<file path="src/rtl/bc_pkg.sv">
// Shared types and defaults for the bit-serial transmit path.
// State enum plus the default word width and bit period.
package bc_pkg;

  localparam int BC_DATA_W       = 16;
  localparam int BC_CLKS_PER_BIT = 4;

  typedef enum logic [2:0] {
    IDLE,
    FETCH,
    LOAD,
    START,
    DATA,
    PARITY,
    STOP
  } tx_state_t;

endpackage

</file>
<file path="src/rtl/bc_bit_timer.sv">
// Bit-period timer: pulses o_bit_tick on the last cycle of every CLKS_PER_BIT window.
// No latency beyond the count itself; i_clr restarts the window so each state begins a fresh bit.
module bc_bit_timer
  import bc_pkg::*;
#(
  parameter int CLKS_PER_BIT = BC_CLKS_PER_BIT
) (
  input  logic clk,
  input  logic rst,
  input  logic i_clr,
  output logic o_bit_tick
);

  localparam int CNT_W = $clog2(CLKS_PER_BIT);

  logic [CNT_W-1:0] r_cnt;

  assign o_bit_tick = (r_cnt == CNT_W'(CLKS_PER_BIT - 1));

  always_ff @(posedge clk or posedge rst) begin
    if (rst) begin
      r_cnt <= '0;
    end else if (i_clr || o_bit_tick) begin
      r_cnt <= '0;
    end else begin
      r_cnt <= r_cnt + 1'b1;
    end
  end

endmodule

</file>
<file path="src/rtl/bc_tx_serializer.sv">
// Pops words from a FIFO and sends them as start / MSB-first data / even parity / stop frames.
// Two idle-high cycles (FETCH, LOAD) precede each frame; enable only gates the start of the next frame.
module bc_tx_serializer
  import bc_pkg::*;
#(
  parameter int DATA_W       = BC_DATA_W,
  parameter int CLKS_PER_BIT = BC_CLKS_PER_BIT,
  parameter int PARITY_EN    = 1
) (
  input  logic              clk,
  input  logic              rst,
  input  logic              enable,
  input  logic              fifo_empty,
  output logic              fifo_rd_en,
  input  logic [DATA_W-1:0] fifo_dout,
  output logic              ser_out,
  output logic              busy,
  output logic              frame_done
);

  localparam int IDX_W = (DATA_W > 1) ? $clog2(DATA_W) : 1;

  tx_state_t         r_state;
  tx_state_t         w_state_nxt;
  logic [DATA_W-1:0] r_shift;
  logic [DATA_W-1:0] w_shift_nxt;
  logic [IDX_W-1:0]  r_bit_idx;
  logic [IDX_W-1:0]  w_bit_idx_nxt;
  logic              r_parity;
  logic              r_ser_out;
  logic              w_ser_nxt;
  logic              w_bit_tick;
  logic              w_state_chg;
  logic              w_last_bit;
  logic              w_start_ok;

  assign w_start_ok  = enable && !fifo_empty;
  assign w_last_bit  = (r_bit_idx == IDX_W'(DATA_W - 1));
  assign w_state_chg = (w_state_nxt != r_state);

  bc_bit_timer #(
    .CLKS_PER_BIT(CLKS_PER_BIT)
  ) u_bit_timer (
    .clk       (clk),
    .rst       (rst),
    .i_clr     (w_state_chg),
    .o_bit_tick(w_bit_tick)
  );

  always_comb begin
    w_state_nxt   = r_state;
    w_shift_nxt   = r_shift;
    w_bit_idx_nxt = r_bit_idx;
    fifo_rd_en    = 1'b0;
    frame_done    = 1'b0;
    case (r_state)
      IDLE: begin
        if (w_start_ok) w_state_nxt = FETCH;
      end
      FETCH: begin
        // Never pop an empty FIFO; fall back to IDLE if the word disappeared.
        fifo_rd_en  = !fifo_empty;
        w_state_nxt = fifo_empty ? IDLE : LOAD;
      end
      LOAD: begin
        w_shift_nxt = fifo_dout;
        w_state_nxt = START;
      end
      START: begin
        if (w_bit_tick) w_state_nxt = DATA;
      end
      DATA: begin
        if (w_bit_tick) begin
          if (w_last_bit) begin
            w_state_nxt = (PARITY_EN != 0) ? PARITY : STOP;
          end else begin
            w_shift_nxt   = r_shift << 1;
            w_bit_idx_nxt = r_bit_idx + 1'b1;
          end
        end
      end
      PARITY: begin
        if (w_bit_tick) w_state_nxt = STOP;
      end
      STOP: begin
        if (w_bit_tick) begin
          frame_done  = 1'b1;
          w_state_nxt = w_start_ok ? FETCH : IDLE;
        end
      end
      default: w_state_nxt = IDLE;
    endcase
    if (w_state_nxt != r_state) w_bit_idx_nxt = '0;
  end

  // Line level is derived from the next state so ser_out lines up with the state it belongs to.
  always_comb begin
    w_ser_nxt = 1'b1;
    case (w_state_nxt)
      START:   w_ser_nxt = 1'b0;
      DATA:    w_ser_nxt = w_shift_nxt[DATA_W-1];
      PARITY:  w_ser_nxt = r_parity;
      default: w_ser_nxt = 1'b1;
    endcase
  end

  always_ff @(posedge clk or posedge rst) begin
    if (rst) begin
      r_state   <= IDLE;
      r_shift   <= '0;
      r_bit_idx <= '0;
      r_parity  <= 1'b0;
      r_ser_out <= 1'b1;
    end else begin
      r_state   <= w_state_nxt;
      r_shift   <= w_shift_nxt;
      r_bit_idx <= w_bit_idx_nxt;
      r_ser_out <= w_ser_nxt;
      if (r_state == LOAD) r_parity <= ^fifo_dout;
    end
  end

  assign ser_out = r_ser_out;
  assign busy    = (r_state != IDLE);

endmodule

</file>
<file path="config.mk">
export PLATFORM = ihp-sg13g2
export DESIGN_NAME = bc_tx_serializer
export DESIGN_NICKNAME = d
export VERILOG_FILES = /design/src/rtl/bc_pkg.sv /design/src/rtl/bc_bit_timer.sv /design/src/rtl/bc_tx_serializer.sv
export SDC_FILE = /design/constraint.sdc
export NUM_CORES = 1
export LEC_CHECK = 0
export BUFFER_PORTS_ARGS = -buffer_cell sg13g2_buf_2
export CAP_MARGIN = 20
export CORE_MARGIN = 24
export CORE_UTILIZATION = 30
export CTS_CLUSTER_DIAMETER = 100
export CTS_CLUSTER_SIZE = 7
export DETAILED_ROUTE_END_ITERATION = 10
export GPL_TIMING_DRIVEN = 1
export PLACE_DENSITY = 0.46
export SLEW_MARGIN = 20
export SYNTH_ARGS = -nofsm -noshare
export SYNTH_HDL_FRONTEND = slang
export SYNTH_SLANG_ARGS = --single-unit
</file>
<file path="constraint.sdc">
create_clock -name clk -period 1.1 [get_ports clk]
set_input_delay 0.055 -clock clk [delete_from_list [all_inputs] [get_ports clk]]
set_output_delay 0.055 -clock clk [all_outputs]
set_load 0.05 [all_outputs]
</file>
== Word level (Yosys, flattened, before mapping) ==
Cells that the tools add are included.

* Flip-flop bits (word level): 27
* Bits in latches: 0
* Bits in writable memories: 0
* Bits in read-only memories: 0
* Input bits: 20
* Word-level logic and storage cells: 56
* Memories: 0

* Add/subtract/negate cells: 2
* Multipliers: 0
* Divide/modulo/power cells: 0
* $lt $le $gt $ge: 0
* Equality and inequality tests: 15
* Shift operators: 0
* Mux-type cells: 21
* Bitwise gates (word level): 0
* Reductions and logical operators: 11

{| class="wikitable"
|+ Operator list
! kind !! number
|-
| two-way mux 16 bit || 2
|-
| case mux 16 bit (2 select lines) || 1
|-
| case mux 3 bit (7 select lines) || 1
|-
| two-way mux 3 bit || 6
|-
| two-way mux 4 bit || 4
|-
| parity 16 bit || 1
|-
| == test 3 bit, second input constant || 5
|-
| == test 3 x 2 -> 1 bit, second input constant || 3
|-
| AND reduction 3 bit || 2
|-
| nonzero test 2 bit || 3
|-
| adder 4 x 1 -> 4 bit, second input constant || 1
|-
| == test 4 bit, second input constant || 1
|-
| two-way mux 1 bit || 4
|-
| two-way mux 2 bit || 2
|-
| inequality test 2 x 1 -> 1 bit, second input constant || 2
|-
| == test 3 x 1 -> 1 bit, second input constant || 1
|-
| zero test 3 bit || 1
|-
| inequality test 3 bit || 1
|-
| case mux 1 bit (3 select lines) || 1
|-
| nonzero test 3 bit || 1
|-
| adder 2 x 1 -> 2 bit, second input constant || 1
|-
| == test 2 bit, second input constant || 1
|-
| inequality test 2 bit, second input constant || 1
|-
| logical AND 1 bit || 1
|-
| other kinds (2) || 2
|}

== Logic depth before layout (Yosys ltp) ==
Gate-level depths: netlist of the first run.

* Depth after elaboration: 8
* Mapped depth: 7

== Modules after synthesis ==
Synthesis of the first run repeated with hierarchy kept, for this count alone.

* Cells, all modules: 166
* Area total of the unflattened synthesis: 2699.2 sq um

{| class="wikitable"
|+ Modules (own cells, without submodules)
! module !! times used !! cells each !! area an instance (sq um) !! sequential area each (sq um)
|-
| bc_tx_serializer || 1 || 159 || 2557.7 || 1224.7
|-
| bc_bit_timer || 1 || 7 || 141.5 || 98.0
|}

== Worst setup path after synthesis of the first run ==
Ideal clock, no wire load.

* Path kind: register to register
* Start: register r_state[2]
* End: register r_ser_out, in the netlist ser_out
* Library setup time: 0.122 ns
* Arrival: 0.979 ns
* Required time: 0.978 ns
* Path slack: -0.001 ns
* Cell stages (with the launch flop): 7
* Path buffers: 1
* Period minus slack after synthesis: 1.101 ns
* Cells stage by stage: dfrbpq_1 -> nor2b_1 -> and4_1 -> buf_2 -> mux2_1 -> and4_1 -> mux2_1

* Longest elaborated chain between the ends: 5
* Elaborated cells between the ends (all ways): 19
* Those cells by class: eq/ne: 9; mux: 9; reduce/logical: 1

{| class="wikitable"
|+ Ends and longest elaborated chain
! element !! RTL line !! text
|-
| start, declared || bc_tx_serializer.sv:23 || <nowiki>tx_state_t r_state;</nowiki>
|-
| start signal, assigned || bc_tx_serializer.sv:115 || <nowiki>r_state <= w_state_nxt;</nowiki>
|-
| two-way mux 3 bit || bc_tx_serializer.sv:74 || <nowiki>if (w_last_bit) begin</nowiki>
|-
| two-way mux 3 bit || bc_tx_serializer.sv:73 || <nowiki>if (w_bit_tick) begin</nowiki>
|-
| case mux 3 bit (7 select lines) || bc_tx_serializer.sv:56 || <nowiki>case (r_state)</nowiki>
|-
| == test 3 bit / == test 3 x 2 -> 1 bit (equally long branches) || bc_tx_serializer.sv:99 || <nowiki>case (w_state_nxt)</nowiki>
|-
| case mux 1 bit (3 select lines) (*) || bc_tx_serializer.sv:99 ||
|-
| end signal, assigned || bc_tx_serializer.sv:118 || <nowiki>r_ser_out <= w_ser_nxt;</nowiki>
|-
| end, declared || bc_tx_serializer.sv:30 || <nowiki>logic r_ser_out;</nowiki>
|}

Every way passes the cells marked *; elsewhere a longest branch is shown, timed or not.
A chain may end at the register's enable or synchronous reset.

== Worst setup path in the final report of the first run ==
Same ends and word-level chain as after synthesis.

==> results.md, run 1 <==
- Routed vias/inst: around 6
- Netlist Area Pre-Place: about 2700 um2
- Flop pwr share: between 50% and 60%
- R2r setup slk: 0.04 ns
- Clock slew at reported path FFs: around 0.050 ns
- CTS Root Cell: buf_4
- Max clock buf depth: 2
- Worst hold slack: approximately 0.043 ns
- Max-fanout violation count: 0
- Synth Instances: roughly 170
- DRT iter0 DRCs: 61
- Metal3 Routed Length: between 2000 and 2500 um
- FF+latch count, synth: 27
- Buffers on Ports: 23
- Vias post-DR: approximately 1,300
- WL per Instance: about 23 um
- Crit path kind: reg -> reg
- Critical Path Start: r_state[2]
- Grt total ovfl: 0
- Vias in the first global route: approximately 1,500
- Final period util: between 90% and 100%
- Htree depth: 2
- Leak pwr: 345.7 nW
- # placed instances: roughly 220
- Top cells by count, synth: 34 x nand2_1, 27 x dfrbpq_1, 16 x xnor2_1
- Height of the chip: 143.7 um
- Die W: ~140 um
- Post-Place Worst Slack: -0.03694 ns
- Switching pwr: between 0.9 and 1 mW
- Sw frac: between 20 and 30%
- Yosys warning total: 1
- Power per cell area: between 1000 and 1500 nW/um2
- DP Wirelength: 4246 um
- Initial antenna violation count: 0
- Total GRT Usage: roughly 3.7%
- Final net count: ~250
- Total of max-cap violations: 0
- Core area: between 8000 and 9000 um2
- Crit path time final: roughly 1.1 ns
- Netlist cell types: 29
- Num CTS Buffers: 5
- Slew Viols, Final: 0
- Die area: between 20,000 and 25,000 um2
- Worst Setup Start Kind: flip-flop
- FP Rows: 24
- Hold Crit Depth: 3
- DR DRC count: 0
- Final Core Density: between 30% and 40%
- CTS tree: done
- Final hold vios: 0
- Design area: around 3300 um2
- Metal4 wire len: around 11 um
- Clock Latency Late Sink: 0.19 ns
- Drt first pass iters: 3
- R2r endpoint: ser_out
- Post-Place Cell Area: approximately 3100 um2
- Layout area overhead: 21.19%
- Area leader, netlist: dfrbpq_1
- Hold Path Class: in -> reg
- Peak supply drop: between 10 and 15 mV
- Starting density of the core: 31.72%
- RSZ-0062 raised after global routing: yes
- Crit. End Element: flip-flop
- Clk sinks: 27
- Reg2Reg Launch Point: r_state[2]
- # IOs: 24
- Fillers: approximately 570
- Status: completed
- Syn Area/Cell: between 15 and 20 um2
- Routed Antenna Nets: 0
- Synth area leaders: dfrbpq_1 48%, nand2_1 9.0%, xnor2_1 8.5%
- First-pass GRT wire length: ~8600 um
- Clock power frac: between 10% and 20%
- Clock Skew: between 0.001 and 0.0015 ns
- Tapcells: 0
- Syn nets: roughly 190
- Worst Reg-to-Reg Cells: 6
- Measured slew at the worst slew-check pin: approximately 0.24 ns
- Hold path startpoint: fifo_dout[0]
- Routed wire length: roughly 5300 um
- Most numerous cell in the Yosys netlist: nand2_1
- Ys flop type: dfrbpq_1
- Gpl congestion: slightly below 0.5
- Pint: 2.515 mW
- Yosys top cell area share: between 40 and 50%
- Final std cells w/o fill: around 230
- Metal2 Wirelength: just under 3000 um
- Fraction of layout cells with a size suffix above 1: around a quarter
- Critical Path Fanout Max: 7
- CP arrival: 1.14 ns
- Diodes inserted: 0
- FMAX: 943.6 MHz
- Slew headroom: 90.31%
- Largest net degree at the start of global routing: 9
- Crit path required time: between 1 and 1.5 ns
- WHS Endpoint: r_shift[0]
- Seq/Total Area, Yosys: between 40% and 50%
- Combinational share of power: 30.6%
- Fin worst setup slack: roughly 0.040 ns
- Finish-stage setup viols: 0
-- cells by family after synthesis --
group / count (synthesis) / synth area share (%)
AND/OR/NAND/NOR: 72 / 22.78
buffers and inverters: 16 / 6.074
flip-flops: 27 / 48.13
XOR/XNOR: 21 / 11.09
AO/OA/AOI/OAI: 28 / 10.61
multiplexers: 2 / 1.320
-- worst max path at each step --
stage / end
2_1_floorplan: ser_out
3_3_place_gp: r_shift[1]
3_5_place_dp: r_shift[5]
4_1_cts: r_shift[14]
5_1_grt: r_bit_idx[1]
6_report: ser_out
-- metal layers --
layer	part of all wire, %	GRT usage (%)	vias up
Metal1	-	-	720
Metal2	55	9.242	608
Metal3	45	6.086	8
Metal4	0.21	0	0
Metal5	0	0	-
-- layout by cell type, fill, tap and decap left out, types with 2 or more instances in the layout --
cell type,synthesis,final
nor3_2,1,2
inv_1,7,8
nor3_1,9,8
a22oi_1,14,14
nor2b_1,3,2
nand4_1,3,3
nand3_1,7,7
and4_1,3,3
xor2_1,5,5
buf_4,0,10
a21o_1,2,2
nand2_1,34,29
nor2_1,5,5
dfrbpq_2,0,5
buf_2,3,31
xnor2_1,16,16
dfrbpq_1,27,22
a21oi_1,3,3
buf_1,3,27
nand2_2,0,5
mux2_1,2,2
o21ai_1,8,8
-- area by class of cell --
cell class	count	area, um2	area share [%]
flip-flops and latches	27	1332	39.98
multi-input cells	123	1299	39.00
repair buffers	64	573.4	17.21
clock buffers	5	72.58	2.179
inverters	8	48.99	1.471
clock inverters	1	5.443	0.1634
-- critical path, stage by stage (launching register included) --
cell      delay, ns
dfrbpq_2       0.22
nand3_1        0.15
a21o_1         0.16
nand4_1        0.07
buf_1          0.11
and4_1         0.14
mux2_1         0.09
-- what timing repair did --
item / CTS / global route
resized for setup: 6 / 18
setup endpoints to repair: 24 / 24
endpoints found under the hold margin: 0 / 0
pin swaps: 4 / 10
hold buffers: 0 / 0
setup buffers: 0 / 3
-- state kept, by name (all words and copies together), names as in the netlist --
| register | flops |
|---|---|
| u_bit_timer.r_cnt | 2 |
| ser_out | 1 |
| r_parity | 1 |
| r_shift | 16 |
| r_state | 3 |
| r_bit_idx | 4 |
-- stage by stage --
stage | TNS [ns] | power, mW
CTS | 0 | 3.367
detailed placement | -0.4155 | 2.975
finish | 0 | 3.436
global placement | -0.08004 | 2.953
global route | -0.6398 | 3.653
floorplan | 0 | 2.674
-- power groups by stage --
stage | Combinational [mW] | Sequential (mW) | Clock (mW)
after detailed placement | 0.960 | 2.01 | 0
after global placement | 0.943 | 2.01 | 0
after CTS | 0.970 | 2.01 | 0.390
after global routing | 1.19 | 2.04 | 0.428
after floorplan | 0.714 | 1.96 | 0
final | 1.05 | 2.01 | 0.371
No activity file was read; power rests on OpenSTA's default activity.
==> run 2: changes to the inputs <==
--- a/config.mk
+++ b/config.mk
@@ -5,6 +5,7 @@
 export SDC_FILE = /design/constraint.sdc
 export NUM_CORES = 1
 export LEC_CHECK = 0
+export ABC_AREA = 1
 export BUFFER_PORTS_ARGS = -buffer_cell sg13g2_buf_2
 export CAP_MARGIN = 20
 export CORE_MARGIN = 24
==> results.md, run 2 <==
- Height of the chip: ~140 um
- Design area: 3349 um2
- DRT iter0 DRCs: 65
- Die area: about 21,000 um2
- Area leader, netlist: dfrbpq_1
- Power per cell area: around 540 nW/um2
- Most numerous cell in the Yosys netlist: dfrbpq_1
- Pint: about 1.5 mW
- FF+latch count, synth: 27
- GR Util Metal2: just under 9%
- Crit path kind: reg -> reg
- Max clock buf depth: 2
- Worst Setup Start Kind: flip-flop
- Critical Path Fanout Max: 6
- Num CTS Buffers: 5
- Commonest non-fill, non-tap cell in the layout: buf_2
- Hold Path Class: in -> reg
- Seq/Total Area, Yosys: between 40 and 50%
- Synth area leaders: dfrbpq_1 49%, xnor2_1 8.5%, nand2_1 6.1%
- Netlist cell types: 23
- Leak pwr: between 300 and 400 nW
- Gpl congestion: a little over 0.5
- Clock slew at reported path FFs: ~0.050 ns
- Crit path required time: about 1.2 ns
- Clock Skew: roughly 0.0042 ns
- Slew Viols, Final: 0
- Syn nets: roughly 190
- Buffers on Ports: 23
- FP Rows: 24
- Grt total ovfl: 0
- Yosys top cell area share: 48.54%
- Starting density of the core: roughly a third
- Vias post-DR: between 1,000 and 1,500
- RSZ-0062 raised after global routing: yes
- Synth Instances: between 150 and 200
- Max-fanout violation count: 0
- Routed vias/inst: between 5 and 6
- Switching pwr: around 0.28 mW
- Peak supply drop: about 3.5 mV
- Most frequent cells in the layout: 27 x buf_2, 25 x buf_1, 21 x nand2_1, 21 x dfrbpq_1
- Slew headroom: around 90%
- Yosys warning total: 1
- Final hold vios: 0
- Status: completed
- Biggest register: r_shift
- Crit path time final: roughly 1.1 ns
- Top Registers: r_shift x16, r_bit_idx x4, r_state x3
- Top cells by count, synth: 27 x dfrbpq_1, 23 x nand2_1, 16 x nor2_1, 16 x o21ai_1, 16 x xnor2_1
- First-pass GRT wire length: around 8300 um
- Max reg flops: 16
- Flop pwr share: between 70% and 80%
- Clock power frac: 20.9%
- Die W: ~140 um
- Clock Latency Late Sink: 0.20 ns
- Diodes inserted: 0
- Final period util: ~100%
- Vias in the first global route: ~1,400
- Measured slew at the worst slew-check pin: ~0.24 ns
- Global routing usage on Metal3: about 6.3%
- Layout area overhead: 22.90%
- DR DRC count: 0
- CTS tree: done
- # IOs: 24
- Drt first pass iters: 4
- Clk sinks: 27
- R2r setup slk: roughly 0.0024 ns
- WL per Instance: ~24 um
- CP arrival: roughly 1.2 ns
- DP Wirelength: between 4000 and 5000 um
- Metal4 GRT Util: 0%
- Tapcells: 0
- Total of max-cap violations: 0
- Ys flop type: dfrbpq_1
- Core area: approximately 8600 um2
- Largest net degree at the start of global routing: 9
- Combinational share of power: under 10%
- GR peak layer: Metal2
- FMAX: 911.1 MHz
- Syn Area/Cell: ~16 um2
- Sw frac: between 10% and 20%
- Total GRT Usage: 3.717%
- Finish-stage setup viols: 0
- Routed Antenna Nets: 0
- Initial antenna violation count: 0
- Post-Place Cell Area: between 3000 and 4000 um2
- Final Core Density: approximately 40%
- Netlist Area Pre-Place: 2725 um2
- Routed wire length: approximately 5500 um
- Crit. End Element: flip-flop
- Fraction of layout cells with a size suffix above 1: 30.04%
- Final net count: around 250
- Fillers: roughly 580
- Htree depth: 2
- CTS Root Cell: buf_4
-- run 2: cell count changes after synthesis, moves of 4 or more --
cell | previous run | this run
nand2_1 | 34 | 23
nor2_1 | 5 | 16
nor3_1 | 9 | 1
o21ai_1 | 8 | 16
inv_1 | 7 | 14
nand2_2 | 0 | 6
nor2_2 | 1 | 5
-- run 2: layout make-up --
| cell class | instances | area, um2 | share of cell area [%] |
|---|---|---|---|
| multi-input cells | 126 | 1299 | 38.79 |
| inverters | 19 | 128.8 | 3.846 |
| clock buffers | 5 | 72.58 | 2.167 |
| repair buffers | 55 | 509.8 | 15.22 |
| clock inverters | 1 | 5.443 | 0.1625 |
| flip-flops and latches | 27 | 1334 | 39.82 |
-- run 2: routing by layer --
metal	vias up	wire, um
Metal5	-	0
Metal4	0	52
Metal3	16	2534
Metal2	598	2916
Metal1	714	-
-- run 2: worst max-delay path, stage by stage, from the launching register on --
cell and delay (ns):
dfrbpq_2 0.21, buf_8 0.08, nand3_1 0.14, o21ai_1 0.15, nand2_2 0.08, nand3_1 0.04
nand3_1 0.08, buf_2 0.12, nor2b_1 0.07
-- run 2: path summary, 6_finish.rpt --
check                                  start           end  cells past startpoint
worst max register to register    r_state[2]  r_bit_idx[3]                      8
worst min register to register    r_shift[1]    r_shift[1]                      2
worst min-delay path            fifo_dout[0]    r_shift[0]                      3
worst max-delay path              r_state[2]  r_bit_idx[3]                      8
max in group asynchronous                rst    r_shift[1]                      3
min in group asynchronous                rst   r_shift[10]                      2
-- run 2: cell families (layout without fill, tap and decap cells) --
group / after synthesis / in the layout / share of synthesized area [%]
buf+inv: 21 / 80 / 5.261
flops: 27 / 27 / 48.54
xor+xnor: 22 / 22 / 11.72
simple gates: 70 / 70 / 22.24
compound gates: 34 / 34 / 12.23
-- run 2: power groups by stage --
| stage | Combinational, mW | Sequential (mW) | Clock, mW |
|---|---|---|---|
| final | 0.144 | 1.28 | 0.377 |
| after global routing | 0.161 | 1.28 | 0.424 |
| after CTS | 0.145 | 1.28 | 0.391 |
| after detailed placement | 0.145 | 1.30 | 0 |
| after global placement | 0.140 | 1.30 | 0 |
| after floorplan | 0.0926 | 1.30 | 0 |
-- run 2: metrics by stage --
stage          worst slack (ns)  std cells  hold WS (ns)  setup TNS, ns  power, mW
3_3_place_gp           -0.02383        215        0.2609        -0.1789      1.438
2_1_floorplan           -0.1200        174        0.1653        -0.7260      1.391
5_1_grt                 -0.1320        233       0.07119        -0.7218      1.864
4_1_cts               0.0004950        222       0.06322              0      1.816
3_5_place_dp           -0.02401        215        0.2756        -0.1144      1.443
6_report               0.002390        233       0.06980              0      1.802
-- run 2: what timing repair did --
| item | in CTS | in global routing |
|---|---|---|
| gates resized for setup | 4 | 14 |
| gates cloned | 0 | 0 |
| pin swaps | 2 | 10 |
| hold buffers | 0 | 0 |
| setup buffers | 1 | 12 |
| setup endpoints to repair | 14 | 18 |
